### config.mk
export PLATFORM = ihp-sg13g2
export DESIGN_NAME = spi_slave
export DESIGN_NICKNAME = d
export VERILOG_FILES = /design/src/rtl/spi_pkg.sv /design/src/rtl/spi_sync_edge.sv /design/src/rtl/spi_slave.sv
export SDC_FILE = /design/constraint.sdc
export NUM_CORES = 1
export LEC_CHECK = 0
export BUFFER_PORTS_ARGS = -buffer_cell sg13g2_buf_2
export CORE_MARGIN = 18
export CORE_UTILIZATION = 50
export DETAILED_ROUTE_END_ITERATION = 10
export GPL_ROUTABILITY_DRIVEN = 0
export PLACE_DENSITY = 0.84
export SLEW_MARGIN = 0
export SYNTH_ARGS = -nofsm -noshare
export SYNTH_HDL_FRONTEND = slang
export SYNTH_HIERARCHICAL = 1
export SYNTH_SLANG_ARGS = --single-unit
### constraint.sdc
create_clock -name clk -period 1.7 [get_ports clk]
set_input_delay 0.34 -clock clk [delete_from_list [all_inputs] [get_ports clk]]
set_output_delay 0.34 -clock clk [all_outputs]
set_load 0.02 [all_outputs]
### src/rtl/spi_pkg.sv
// Shared types and defaults for the 32-bit SPI receive link.
package spi_pkg;

  localparam int SPI_FRAME_W    = 32;
  localparam int SPI_SYNC_DEPTH = 2;

  typedef enum logic [1:0] {
    IDLE       = 2'd0,
    SHIFT      = 2'd1,
    WAIT_DESEL = 2'd2
  } state_e;

endpackage

### src/rtl/spi_sync_edge.sv
// Multi-flop synchroniser for one asynchronous pin, with single-cycle rise/fall
// pulses derived from one extra register stage after the synchronised level.
module spi_sync_edge #(
  parameter int   DEPTH   = 2,
  parameter logic RST_VAL = 1'b1
) (
  input  logic clk,
  input  logic reset_n,
  input  logic d_i,
  output logic q_o,
  output logic rise_o,
  output logic fall_o
);

  logic [DEPTH-1:0] sync_q;
  logic             prev_q;

  // Synchroniser chain plus the edge-detect history flop.
  always_ff @(posedge clk or negedge reset_n) begin
    if (!reset_n) begin
      sync_q <= {DEPTH{RST_VAL}};
      prev_q <= RST_VAL;
    end else begin
      sync_q <= {sync_q[DEPTH-2:0], d_i};
      prev_q <= sync_q[DEPTH-1];
    end
  end

  assign q_o    = sync_q[DEPTH-1];
  assign rise_o = sync_q[DEPTH-1] & ~prev_q;
  assign fall_o = ~sync_q[DEPTH-1] & prev_q;

endmodule

### src/rtl/spi_slave.sv
// SPI receive slave: oversampled SCK/SSEL/MOSI, 32-bit frames to a parallel word.
// Define SPI_SLAVE_MISO_EN to build the MISO return path from tx_data.
module spi_slave
  import spi_pkg::*;
#(
  parameter int DATA_W      = SPI_FRAME_W,
  parameter int SYNC_STAGES = SPI_SYNC_DEPTH
) (
  input  logic              clk,
  input  logic              reset_n,
  input  logic              en,
  input  logic              SCK,
  input  logic              SSEL,
  input  logic              DATA_IN,
  input  logic [DATA_W-1:0] tx_data,
  output logic              MISO,
  output logic [DATA_W-1:0] rx_data,
  output logic              rx_valid,
  output logic              frame_err,
  output logic              busy
);

  localparam int CNT_W = $clog2(DATA_W) + 1;

  logic sck_rise, sck_fall, ssel_rise, ssel_fall, din_s;
  logic sck_lvl_unused, ssel_lvl_unused, din_rise_unused, din_fall_unused;

  spi_sync_edge #(.DEPTH(SYNC_STAGES), .RST_VAL(1'b1)) u_sync_sck (
    .clk(clk), .reset_n(reset_n), .d_i(SCK),
    .q_o(sck_lvl_unused), .rise_o(sck_rise), .fall_o(sck_fall)
  );

  spi_sync_edge #(.DEPTH(SYNC_STAGES), .RST_VAL(1'b1)) u_sync_ssel (
    .clk(clk), .reset_n(reset_n), .d_i(SSEL),
    .q_o(ssel_lvl_unused), .rise_o(ssel_rise), .fall_o(ssel_fall)
  );

  spi_sync_edge #(.DEPTH(SYNC_STAGES), .RST_VAL(1'b1)) u_sync_din (
    .clk(clk), .reset_n(reset_n), .d_i(DATA_IN),
    .q_o(din_s), .rise_o(din_rise_unused), .fall_o(din_fall_unused)
  );

  state_e            state_q, state_d;
  logic [CNT_W-1:0]  cnt_q, cnt_d;
  // Holds the first DATA_W-1 bits; the last bit joins directly on capture.
  logic [DATA_W-2:0] rx_shift_q, rx_shift_d;
  logic [DATA_W-1:0] rx_data_q, rx_data_d;
  logic              valid_pend_q, valid_pend_d;
  logic              frame_err_q, frame_err_d;
  logic              ovr_q, ovr_d;
  logic              rx_valid_q, busy_q;

  // Next-state, shift and strobe decisions.
  always_comb begin
    state_d      = state_q;
    cnt_d        = cnt_q;
    rx_shift_d   = rx_shift_q;
    rx_data_d    = rx_data_q;
    valid_pend_d = 1'b0;
    frame_err_d  = 1'b0;
    ovr_d        = ovr_q;
    if (!en) begin
      state_d = IDLE;
    end else begin
      case (state_q)
        IDLE: begin
          if (ssel_fall) begin
            state_d = SHIFT;
            cnt_d   = '0;
            ovr_d   = 1'b0;
          end else begin
            state_d = IDLE;
          end
        end
        SHIFT: begin
          if (sck_rise) begin
            cnt_d      = cnt_q + CNT_W'(1);
            rx_shift_d = {rx_shift_q[DATA_W-3:0], din_s};
            if (cnt_q == CNT_W'(DATA_W - 1)) begin
              rx_data_d    = {rx_shift_q, din_s};
              valid_pend_d = 1'b1;
              state_d      = ssel_rise ? IDLE : WAIT_DESEL;
            end else if (ssel_rise) begin
              frame_err_d = 1'b1;
              state_d     = IDLE;
            end else begin
              state_d = SHIFT;
            end
          end else if (ssel_rise) begin
            frame_err_d = 1'b1;
            state_d     = IDLE;
          end else begin
            state_d = SHIFT;
          end
        end
        WAIT_DESEL: begin
          if (ssel_rise) begin
            state_d = IDLE;
          end else if (sck_rise && !ovr_q) begin
            frame_err_d = 1'b1;
            ovr_d       = 1'b1;
          end else begin
            state_d = WAIT_DESEL;
          end
        end
        default: state_d = IDLE;
      endcase
    end
  end

  // Receive-side state and registered outputs.
  always_ff @(posedge clk or negedge reset_n) begin
    if (!reset_n) begin
      state_q      <= IDLE;
      cnt_q        <= '0;
      rx_shift_q   <= '0;
      rx_data_q    <= '0;
      valid_pend_q <= 1'b0;
      frame_err_q  <= 1'b0;
      ovr_q        <= 1'b0;
      rx_valid_q   <= 1'b0;
      busy_q       <= 1'b0;
    end else begin
      state_q      <= state_d;
      cnt_q        <= cnt_d;
      rx_shift_q   <= rx_shift_d;
      rx_data_q    <= rx_data_d;
      valid_pend_q <= valid_pend_d;
      frame_err_q  <= frame_err_d;
      ovr_q        <= ovr_d;
      rx_valid_q   <= valid_pend_q & en;
      busy_q       <= (state_d != IDLE);
    end
  end

  assign rx_data   = rx_data_q;
  assign rx_valid  = rx_valid_q;
  assign frame_err = frame_err_q;
  assign busy      = busy_q;

`ifdef SPI_SLAVE_MISO_EN
  logic [DATA_W-2:0] tx_shift_q, tx_shift_d;
  logic              miso_q, miso_d;

  // MSB goes out at frame start; later bits advance on SCK falling edges.
  always_comb begin
    tx_shift_d = tx_shift_q;
    miso_d     = miso_q;
    if (state_q == IDLE && state_d == SHIFT) begin
      tx_shift_d = tx_data[DATA_W-2:0];
      miso_d     = tx_data[DATA_W-1];
    end else if (state_q == SHIFT && state_d == SHIFT && sck_fall) begin
      tx_shift_d = {tx_shift_q[DATA_W-3:0], 1'b0};
      miso_d     = tx_shift_q[DATA_W-2];
    end else if (state_d == IDLE) begin
      miso_d = 1'b0;
    end else begin
      tx_shift_d = tx_shift_q;
    end
  end

  // Transmit shift register and MISO output flop.
  always_ff @(posedge clk or negedge reset_n) begin
    if (!reset_n) begin
      tx_shift_q <= '0;
      miso_q     <= 1'b0;
    end else begin
      tx_shift_q <= tx_shift_d;
      miso_q     <= miso_d;
    end
  end

  assign MISO = miso_q;
`else
  logic unused_tx;
  assign unused_tx = ^{tx_data, sck_fall};
  assign MISO      = 1'b0;
`endif

endmodule

==> results.ini, run 1 <==
[status]
outcome=complete, but fails checks
violations=fanout limit

[clock_tree]
clock_latency_ns=0.33
cts.repair.resized=0
clk_pin_slew_ns=0.04
postCtsSetupBuffers=0
root_buffer=buf_4
numCtsBuffers=17
clockBufferDepth=2
cts_tree=done
cts_htree_levels=4
clock_sink_count=84
cts_hold_buf=0

[critical_path]
path_cells=nor2b_2 > nand3_1 > nor3_2 > buf_2 > mux2_1
startpoint_type=flip-flop
cp-end-kind=flip-flop
cp.arrival_ns=1.68
slowest_stage=nor3_2
path_class=flip-flop to flip-flop
cpPeakStageDelay_ns=0.31
critPathMaxFanout=8
ff2ff_path_depth=5
cp_data_required_time_ns=1.92

[layout]
drive_gt1_frac=0.230
nets=337
area_growth_pct=15.0
diodes=0

[timing]
min_period_ns=1.46
slew_viol_final=0
tns_ns=0
hold_viol_final=0
drv_fanout=1
fin_crit_sh=0.858
final-setup-viol-count=0
rsz0062_at_grt=false
tightest_slew_ns=0.406
max_freq_mhz=686
finClkSkew_ns=0.00443
max_slew_margin=0.838

[route]
metal2_length_um=4530
metal4_length_um=45
metal3_length_um=3370
drt_first_pass_iters=4
post_drt_wl_per_cell_um=25.7
via_per_inst=5.89
ant_nets=0
wirelength_um=7950
drc=0
top_layer=Metal4
num_vias=1821
drtIter0Drc=99

[die]
fp.dieW_um=146
core_area_sq_mm=0.0115
initial_utilization=0.520
rows=28
io_pins=74
die_h_um=146
die_area_sq_mm=0.0212
tap_cells=0

[worst_hold_path]
whs_path_depth=2
hold_class=input port to flip-flop

[global_route]
grt_pass1_wl_um=12500
globalRouteTotalUtil=0.0542
grt_pass1_vias=1861
grt_max_degree=17
grt-ovfl-total=0
antenna_found_initial=0

[yosys]
synthCells=221
synth_area_sq_mm=0.00600
synth_fp_nets=259
yosysWarningCount=6
synth_area_per_cell_sq_um=27.2

[pwr]
p_total_w=0.00406
ir_worst_vdd_mv=6.54
p_per_area_mw_per_mm2=588
p_leak_nw=338

[placement]
port_buffers=40
dp_hpwl_um=5770

[flow_run]
maxCapViolations=0

layout by cell type, fill, tap and decap left out, drive strengths merged:
cell type,instances
or4,1
nor2b,6
a21o,3
o21ai,11
nand3,6
and4,1
and3,1
nand2b,5
dfrbpq,84
nand3b,1
nor2,3
nand2,7
tielo,1
inv,17
buf,87
a21oi,2
nor4,1
nand4,1
and2,3
nor3,3
or2,2
mux2,63
layer usage:
layer / vias up / track usage
Metal1: 1001 / -
Metal2: 806 / 0.140
Metal3: 14 / 0.0836
Metal4: 0 / 0
Metal5: - / 0
sequential cells by signal, indices dropped and copies added (netlist names), 2 cells and up:
name                flops
rx_data                32
rx_shift_q             31
cnt_q                   6
state_q                 2
u_sync_din/sync_q       2
u_sync_sck/sync_q       2
u_sync_ssel/sync_q      2
critical path: cells and delay by family, from the launching register on:
kind | cells | cell delay [ns]
buffers and inverters | 1 | 0.23
DFF | 1 | 0.24
and+or+nand+nor | 3 | 0.69
muxes | 1 | 0.18
layout make-up:
cell class / count / area [sq um]
Inverter: 5 / 27.2
Timing Repair Buffer: 70 / 590
Clock inverter: 12 / 65.3
Clock buffer: 17 / 392
Sequential cell: 84 / 4120
Tie cell: 1 / 7.26
Fill cell: 542 / 4630
Multi-Input combinational cell: 120 / 1700
final timing paths:
kind                                 startpoint                    to  slack (ns)
setup / recovery                     state_q[0]           rx_data[31]        0.24
hold / removal                          DATA_IN  u_sync_din/sync_q[0]        0.11
setup reg to reg                     state_q[0]           rx_data[31]        0.24
hold reg to reg            u_sync_din/sync_q[0]  u_sync_din/sync_q[1]        0.19
max in group asynchronous               reset_n           rx_data[12]        0.94
min in group asynchronous               reset_n              cnt_q[3]        0.25
metrics by stage:
step                      hold slack (ns)  std cells   util  instance area [sq um]  setup WS (ns)
after global routing               0.0783        309  0.598                   6900          0.128
after global placement              0.184        280  0.559                   6440          0.282
after floorplan                     0.184        221      -                   6000          0.493
final                               0.110        309  0.598                   6900          0.242
after detailed placement            0.184        280  0.559                   6440          0.245
after CTS                          0.0977        309  0.598                   6900          0.230
power by group:
group	switching (W)	internal (W)
logic	0.0000563	0.0000363
registers	0.0000199	0.00272
clock network	0.000501	0.000730
Power figures use the tool's default switching activity.
==> inputs of run 2 (changes only) <==
--- a/config.mk
+++ b/config.mk
@@ -5,6 +5,7 @@
 export SDC_FILE = /design/constraint.sdc
 export NUM_CORES = 1
 export LEC_CHECK = 0
+export ABC_AREA = 1
 export BUFFER_PORTS_ARGS = -buffer_cell sg13g2_buf_2
 export CORE_MARGIN = 18
 export CORE_UTILIZATION = 50
==> run 2 against run 1 <==
Net effect: area after synthesis increased by 2.4%; synthesized cell count rose by 51%; the run still ends with fanout limit unresolved; global-route usage up 0.63 points; via count is 27% higher; combinational power rose by 7.8%; first-iteration DRC count grew 63%; sequential share of layout area decreased by 1.0 points; largest power group unchanged; critical endpoint is now rx_data[11].
==> results.ini, run 2 <==
[critical_path]
cp_data_required_time_ns=1.89  ; -0.03 ns
path_class=flip-flop to flip-flop
cp.arrival_ns=1.50  ; -0.18 ns
cp-end-kind=flip-flop
critPathMaxFanout=8  ; unchanged
startpoint_type=flip-flop

[global_route]
grt_max_degree=17  ; unchanged
grt-ovfl-total=0  ; unchanged
grt_pass1_wl_um=14500  ; +16%
antenna_found_initial=0  ; unchanged
globalRouteTotalUtil=0.0605  ; +0.00631
grt_pass1_vias=2404  ; +29%

[route]
wirelength_um=8770  ; +10%
num_vias=2314  ; +27%
via_per_inst=5.46  ; -7.4%
ant_nets=0  ; unchanged
drtIter0Drc=161  ; +63%
drt_first_pass_iters=4  ; unchanged
post_drt_wl_per_cell_um=20.7  ; -20%
drc=0  ; unchanged

[timing]
slew_viol_final=0  ; unchanged
fin_crit_sh=0.766  ; -0.0919
whs_ns=0.114  ; +0.00422 ns
hold_viol_final=0  ; unchanged
tns_ns=0  ; unchanged
min_period_ns=1.30  ; -0.156 ns
rsz0062_at_grt=false
max_slew_margin=0.908  ; +0.0694
tightest_slew_ns=0.232  ; -0.174 ns
drv_fanout=1  ; unchanged
final-setup-viol-count=0  ; unchanged
max_freq_mhz=768  ; +12%
finClkSkew_ns=0.00507  ; +0.000636 ns

[clock_tree]
cts.repair.resized=0  ; unchanged
clock_sink_count=84  ; unchanged
clk_pin_slew_ns=0.03  ; about the same
root_buffer=buf_4
cts_tree=done
cts_hold_buf=0  ; unchanged
clockBufferDepth=2  ; unchanged
cts_htree_levels=4  ; unchanged
numCtsBuffers=17  ; unchanged
postCtsSetupBuffers=0  ; unchanged
clock_latency_ns=0.33  ; about the same

[die]
io_pins=74  ; unchanged
die_h_um=147  ; +0.88%
initial_utilization=0.508  ; -0.0128
rows=29  ; +3.6%
fp.dieW_um=147  ; +0.88%
core_area_sq_mm=0.0121  ; +4.9%
tap_cells=0  ; unchanged
die_area_sq_mm=0.0216  ; +1.8%

[layout]
fin_area_sq_mm=0.00702  ; +1.7%
nets=452  ; +34%
filler_cell_count=640  ; +18%
final_cell_mix=dfrbpq_1, nand2_1, o21ai_1
diodes=0  ; unchanged
final_common_cell=dfrbpq_1
largest_register_ffs=32  ; unchanged
area_growth_pct=14.2
drive_gt1_frac=0.175  ; -0.0552

[placement]
postPlaceCellArea_sq_mm=0.00656  ; +1.8%
dp_hpwl_um=6670  ; +16%
port_buffers=40  ; unchanged

[flow_run]
maxCapViolations=0  ; unchanged

[pwr]
p_leak_nw=354  ; +5.0%
p_per_area_mw_per_mm2=581  ; -1.3%
ir_worst_vdd_mv=4.74  ; -28%

[yosys]
synthCells=333  ; +51%
synth_fp_nets=371  ; +43%
synth_area_sq_mm=0.00614  ; +2.4%
synth_area_per_cell_sq_um=18.4  ; -32%
yosysWarningCount=6  ; unchanged

[worst_hold_path]
hold_class=input port to flip-flop

[status]
outcome=complete, but fails checks
violations=fanout limit

## run 2: changes by cell type in the layout (fill, tap and decap cells not counted), sizes merged, moves of 4 or more
cell / previous run / this run
a21oi: 2 / 6
buf: 87 / 94
inv: 17 / 67
mux2: 63 / 0
nand2: 7 / 77
nand2b: 5 / 1
nor2: 3 / 15
o21ai: 11 / 67
## run 2: layout make-up
cell class                      count  area (sq um)  share of cell area
Sequential cell                    84          4120               0.586
Inverter                           55           318              0.0452
Clock buffer                       17           392              0.0558
Tie cell                            1          7.26             0.00103
Multi-Input combinational cell    178          1490               0.212
Timing Repair Buffer               77           633              0.0902
Clock inverter                     12          65.3             0.00931
## run 2: critical path, cell delays in order (launching register included)
cell      delay [ns]
dfrbpq_1        0.18
inv_2           0.03
nor2_2          0.04
inv_1           0.07
nor2_2          0.09
nand2_2         0.13
inv_2           0.06
nand3_1         0.12
buf_1           0.16
buf_1           0.16
o21ai_1         0.12
## run 2: final timing paths
| check | startpoint | to | slack, ns | cells after the start |
|---|---|---|---|---|
| worst max-delay path | u_sync_sck/prev_q | rx_data[11] | 0.40 | 10 |
| worst min-delay path | DATA_IN | u_sync_din/sync_q[0] | 0.11 | 2 |
| worst max register to register | u_sync_sck/prev_q | rx_data[11] | 0.40 | 10 |
| worst min register to register | u_sync_sck/sync_q[0] | u_sync_sck/sync_q[1] | 0.19 | 0 |
| max in group asynchronous | reset_n | rx_data[22] | 0.96 | 3 |
| min in group asynchronous | reset_n | rx_data[13] | 0.22 | 1 |
## run 2: metal layers
layer,routed length (um),track usage
Metal5,0,0
Metal4,89,0
Metal3,3510,0.0897
Metal2,5170,0.161
## run 2: report_power, final
part	internal [W]	switching [W]
Combinational	0.0000309	0.0000690
Clock	0.000730	0.000499
Sequential	0.00273	0.0000204
## run 2: stage by stage
stage / instances / util / worst slack (ns) / total power, W
finish: 424 / 0.580 / 0.398 / 0.00408
global route: 424 / 0.580 / 0.200 / 0.00420
CTS: 424 / 0.580 / 0.382 / 0.00411
detailed placement: 395 / 0.542 / 0.371 / 0.00287
global placement: 395 / 0.542 / 0.375 / 0.00287
floorplan: 333 / - / 0.766 / 0.00282
==> inputs of run 3 (changes only) <==
--- a/config.mk
+++ b/config.mk
@@ -5,7 +5,7 @@
 export SDC_FILE = /design/constraint.sdc
 export NUM_CORES = 1
 export LEC_CHECK = 0
-export ABC_AREA = 1
+export ABC_AREA = 0
 export BUFFER_PORTS_ARGS = -buffer_cell sg13g2_buf_2
 export CORE_MARGIN = 18
 export CORE_UTILIZATION = 50
==> constraint.sdc (replaced) <==
create_clock -name clk -period 1.36 [get_ports clk]
set_input_delay 0.272 -clock clk [delete_from_list [all_inputs] [get_ports clk]]
set_output_delay 0.272 -clock clk [all_outputs]
set_load 0.02 [all_outputs]
==> run 3 against run 2 <==
Net effect: the run still ends with fanout limit unresolved; clock skew decreased by 0.0017 ns; total power increased by 24%; utilization increased by 2.3 points; cell count fell by 27%; critical endpoint is now rx_data[20]; via count down 23%; critical path depth is 5 lower; highest routed layer unchanged.
==> results.ini, run 3 (same netlist as run 1, synthesis figures left out) <==
[clock_tree]
cts_hold_buf=0  ; unchanged
clk_pin_slew_ns=0.04  ; about the same
clockBufferDepth=2  ; unchanged
cts_htree_levels=4  ; unchanged
cts.repair.resized=0  ; unchanged
clock_sink_count=84  ; unchanged
clock_latency_ns=0.33  ; about the same
root_buffer=buf_4
cts_tree=done
numCtsBuffers=17  ; unchanged

[critical_path]
cp_data_required_time_ns=1.57  ; -0.32 ns
critPathMaxFanout=8  ; unchanged
path_class=flip-flop to flip-flop
path_cells=nand4_1 > nor3_2 > buf_8 > buf_2 > mux2_1
cpPeakStageDelay_ns=0.25  ; +0.07 ns
cp-end-kind=flip-flop
cp.arrival_ns=1.48  ; -0.02 ns
slowest_stage=dfrbpq_1
startpoint_type=flip-flop

[pwr]
p_sw_w=0.000716  ; +22%
p_clk_frac=0.303  ; about the same
p_seq_frac=0.674  ; about the same
ir_worst_vdd_mv=9.26  ; +95%
sw_frac_of_total=0.141  ; -0.00329
p_leak_nw=340  ; -4.0%
p_comb_frac=0.023  ; -0.002
p_per_area_mw_per_mm2=730  ; +26%
p_int_w=0.00436  ; +25%

[flow_run]
maxCapViolations=0  ; unchanged

[timing]
rsz0062_at_grt=false
slew_viol_final=0  ; unchanged
fin_crit_sh=0.934  ; +0.168
drv_fanout=1  ; unchanged
final-setup-viol-count=0  ; unchanged
hold_viol_final=0  ; unchanged
min_period_ns=1.27  ; -0.0323 ns
finClkSkew_ns=0.00337  ; -0.00170 ns
tns_ns=0  ; unchanged
max_freq_mhz=788  ; +2.5%
tightest_slew_ns=0.395  ; +0.163 ns
whs_ns=0.0404  ; -0.0740 ns
max_slew_margin=0.842  ; -0.0651

[die]
tap_cells=0  ; unchanged
core_area_sq_mm=0.0115  ; -4.7%
io_pins=74  ; unchanged
fp.dieW_um=146  ; -0.87%
die_area_sq_mm=0.0212  ; -1.7%
initial_utilization=0.520  ; +0.0128
die_h_um=146  ; -0.87%
rows=28  ; -3.4%

[global_route]
grt_pass1_wl_um=12800  ; -12%
antenna_found_initial=0  ; unchanged
globalRouteTotalUtil=0.0549  ; -0.00556
grt_pass1_vias=1918  ; -20%
grt_max_degree=17  ; unchanged
grt-ovfl-total=0  ; unchanged

[route]
via_per_inst=5.77  ; +5.7%
drt_first_pass_iters=4  ; unchanged
wirelength_um=7890  ; -10%
drc=0  ; unchanged
num_vias=1776  ; -23%
post_drt_wl_per_cell_um=25.6  ; +24%
drtIter0Drc=60  ; -63%
ant_nets=0  ; unchanged

[placement]
port_buffers=40  ; unchanged
dp_hpwl_um=5730  ; -14%
place_inst=278  ; -30%
postPlaceCellArea_sq_mm=0.00649  ; -1.1%

[worst_hold_path]
hold_class=input port to flip-flop

[layout]
final_common_cell=dfrbpq_1
diodes=0  ; unchanged
nets=336  ; -26%
drive_gt1_frac=0.250  ; +0.0755
area_growth_pct=15.8
largest_register_ffs=32  ; unchanged
final_cell_mix=dfrbpq_1, mux2_1, buf_2
fin_area_sq_mm=0.00695  ; -0.93%
fin_cells=308  ; -27%

[status]
violations=fanout limit
outcome=complete, but fails checks

-- run 3: cell count changes in the layout (fill, tap and decap cells not counted), sizes merged, moves of 8 or more --
cell / before / now
inv: 67 / 17
o21ai: 67 / 11
mux2: 0 / 63
nor2: 15 / 3
buf: 94 / 86
nand2: 77 / 7
-- run 3: routing by layer --
layer | routed length, um | vias up | GRT usage
Metal1 | - | 1007 | -
Metal2 | 4450 | 748 | 0.144
Metal3 | 3370 | 21 | 0.0836
Metal4 | 71 | 0 | 0
Metal5 | 0 | - | 0
-- run 3: path summary, 6_finish.rpt --
path                                      startpoint                    end  slack (ns)  depth (start not counted)
worst min-delay path                            SSEL  u_sync_ssel/sync_q[0]        0.04                          2
worst max register to register              cnt_q[1]            rx_data[20]        0.09                          5
worst min register to register  u_sync_sck/sync_q[0]   u_sync_sck/sync_q[1]        0.19                          0
min in group asynchronous                    reset_n               cnt_q[1]        0.27                          2
max in group asynchronous                    reset_n            rx_data[23]        0.76                          3
worst max-delay path                        cnt_q[1]            rx_data[20]        0.09                          5
-- run 3: final cells by class --
class,instances,area (sq um)
Timing Repair Buffer,69,642
Clock buffer,17,392
Multi-Input combinational cell,120,1700
Fill cell,531,4580
Inverter,5,27.2
Tie cell,1,7.26
Clock inverter,12,65.3
Sequential cell,84,4120
-- run 3: worst max-delay path: cells and delay by family, from the launching register on --
kind	cells	cell delay, ns
flip-flops	1	0.25
buffers and inverters	2	0.27
AND/OR/NAND/NOR	2	0.44
multiplexers	1	0.19
-- run 3: power by group through the flow --
stage	clock, W	sequential [W]	combinational [W]
after floorplan	0	0.00345	0.0000605
after global placement	0	0.00345	0.000114
after detailed placement	0	0.00345	0.000117
after CTS	0.00157	0.00342	0.000118
after global routing	0.00167	0.00342	0.000133
final	0.00154	0.00342	0.000118
-- run 3: metrics by stage --
step,utilization,worst slack (ns),total power [W]
after global routing,0.603,0.0206,0.00523
after global placement,0.563,0.120,0.00357
after CTS,0.602,0.0777,0.00511
after detailed placement,0.563,0.0872,0.00357
final,0.603,0.0903,0.00507
after floorplan,-,0.153,0.00351
-- run 3: timing repair --
item | CTS | global route
setup endpoints to repair | 0 | 1
hold endpoints to repair | 0 | 0
setup buffers | 0 | 1
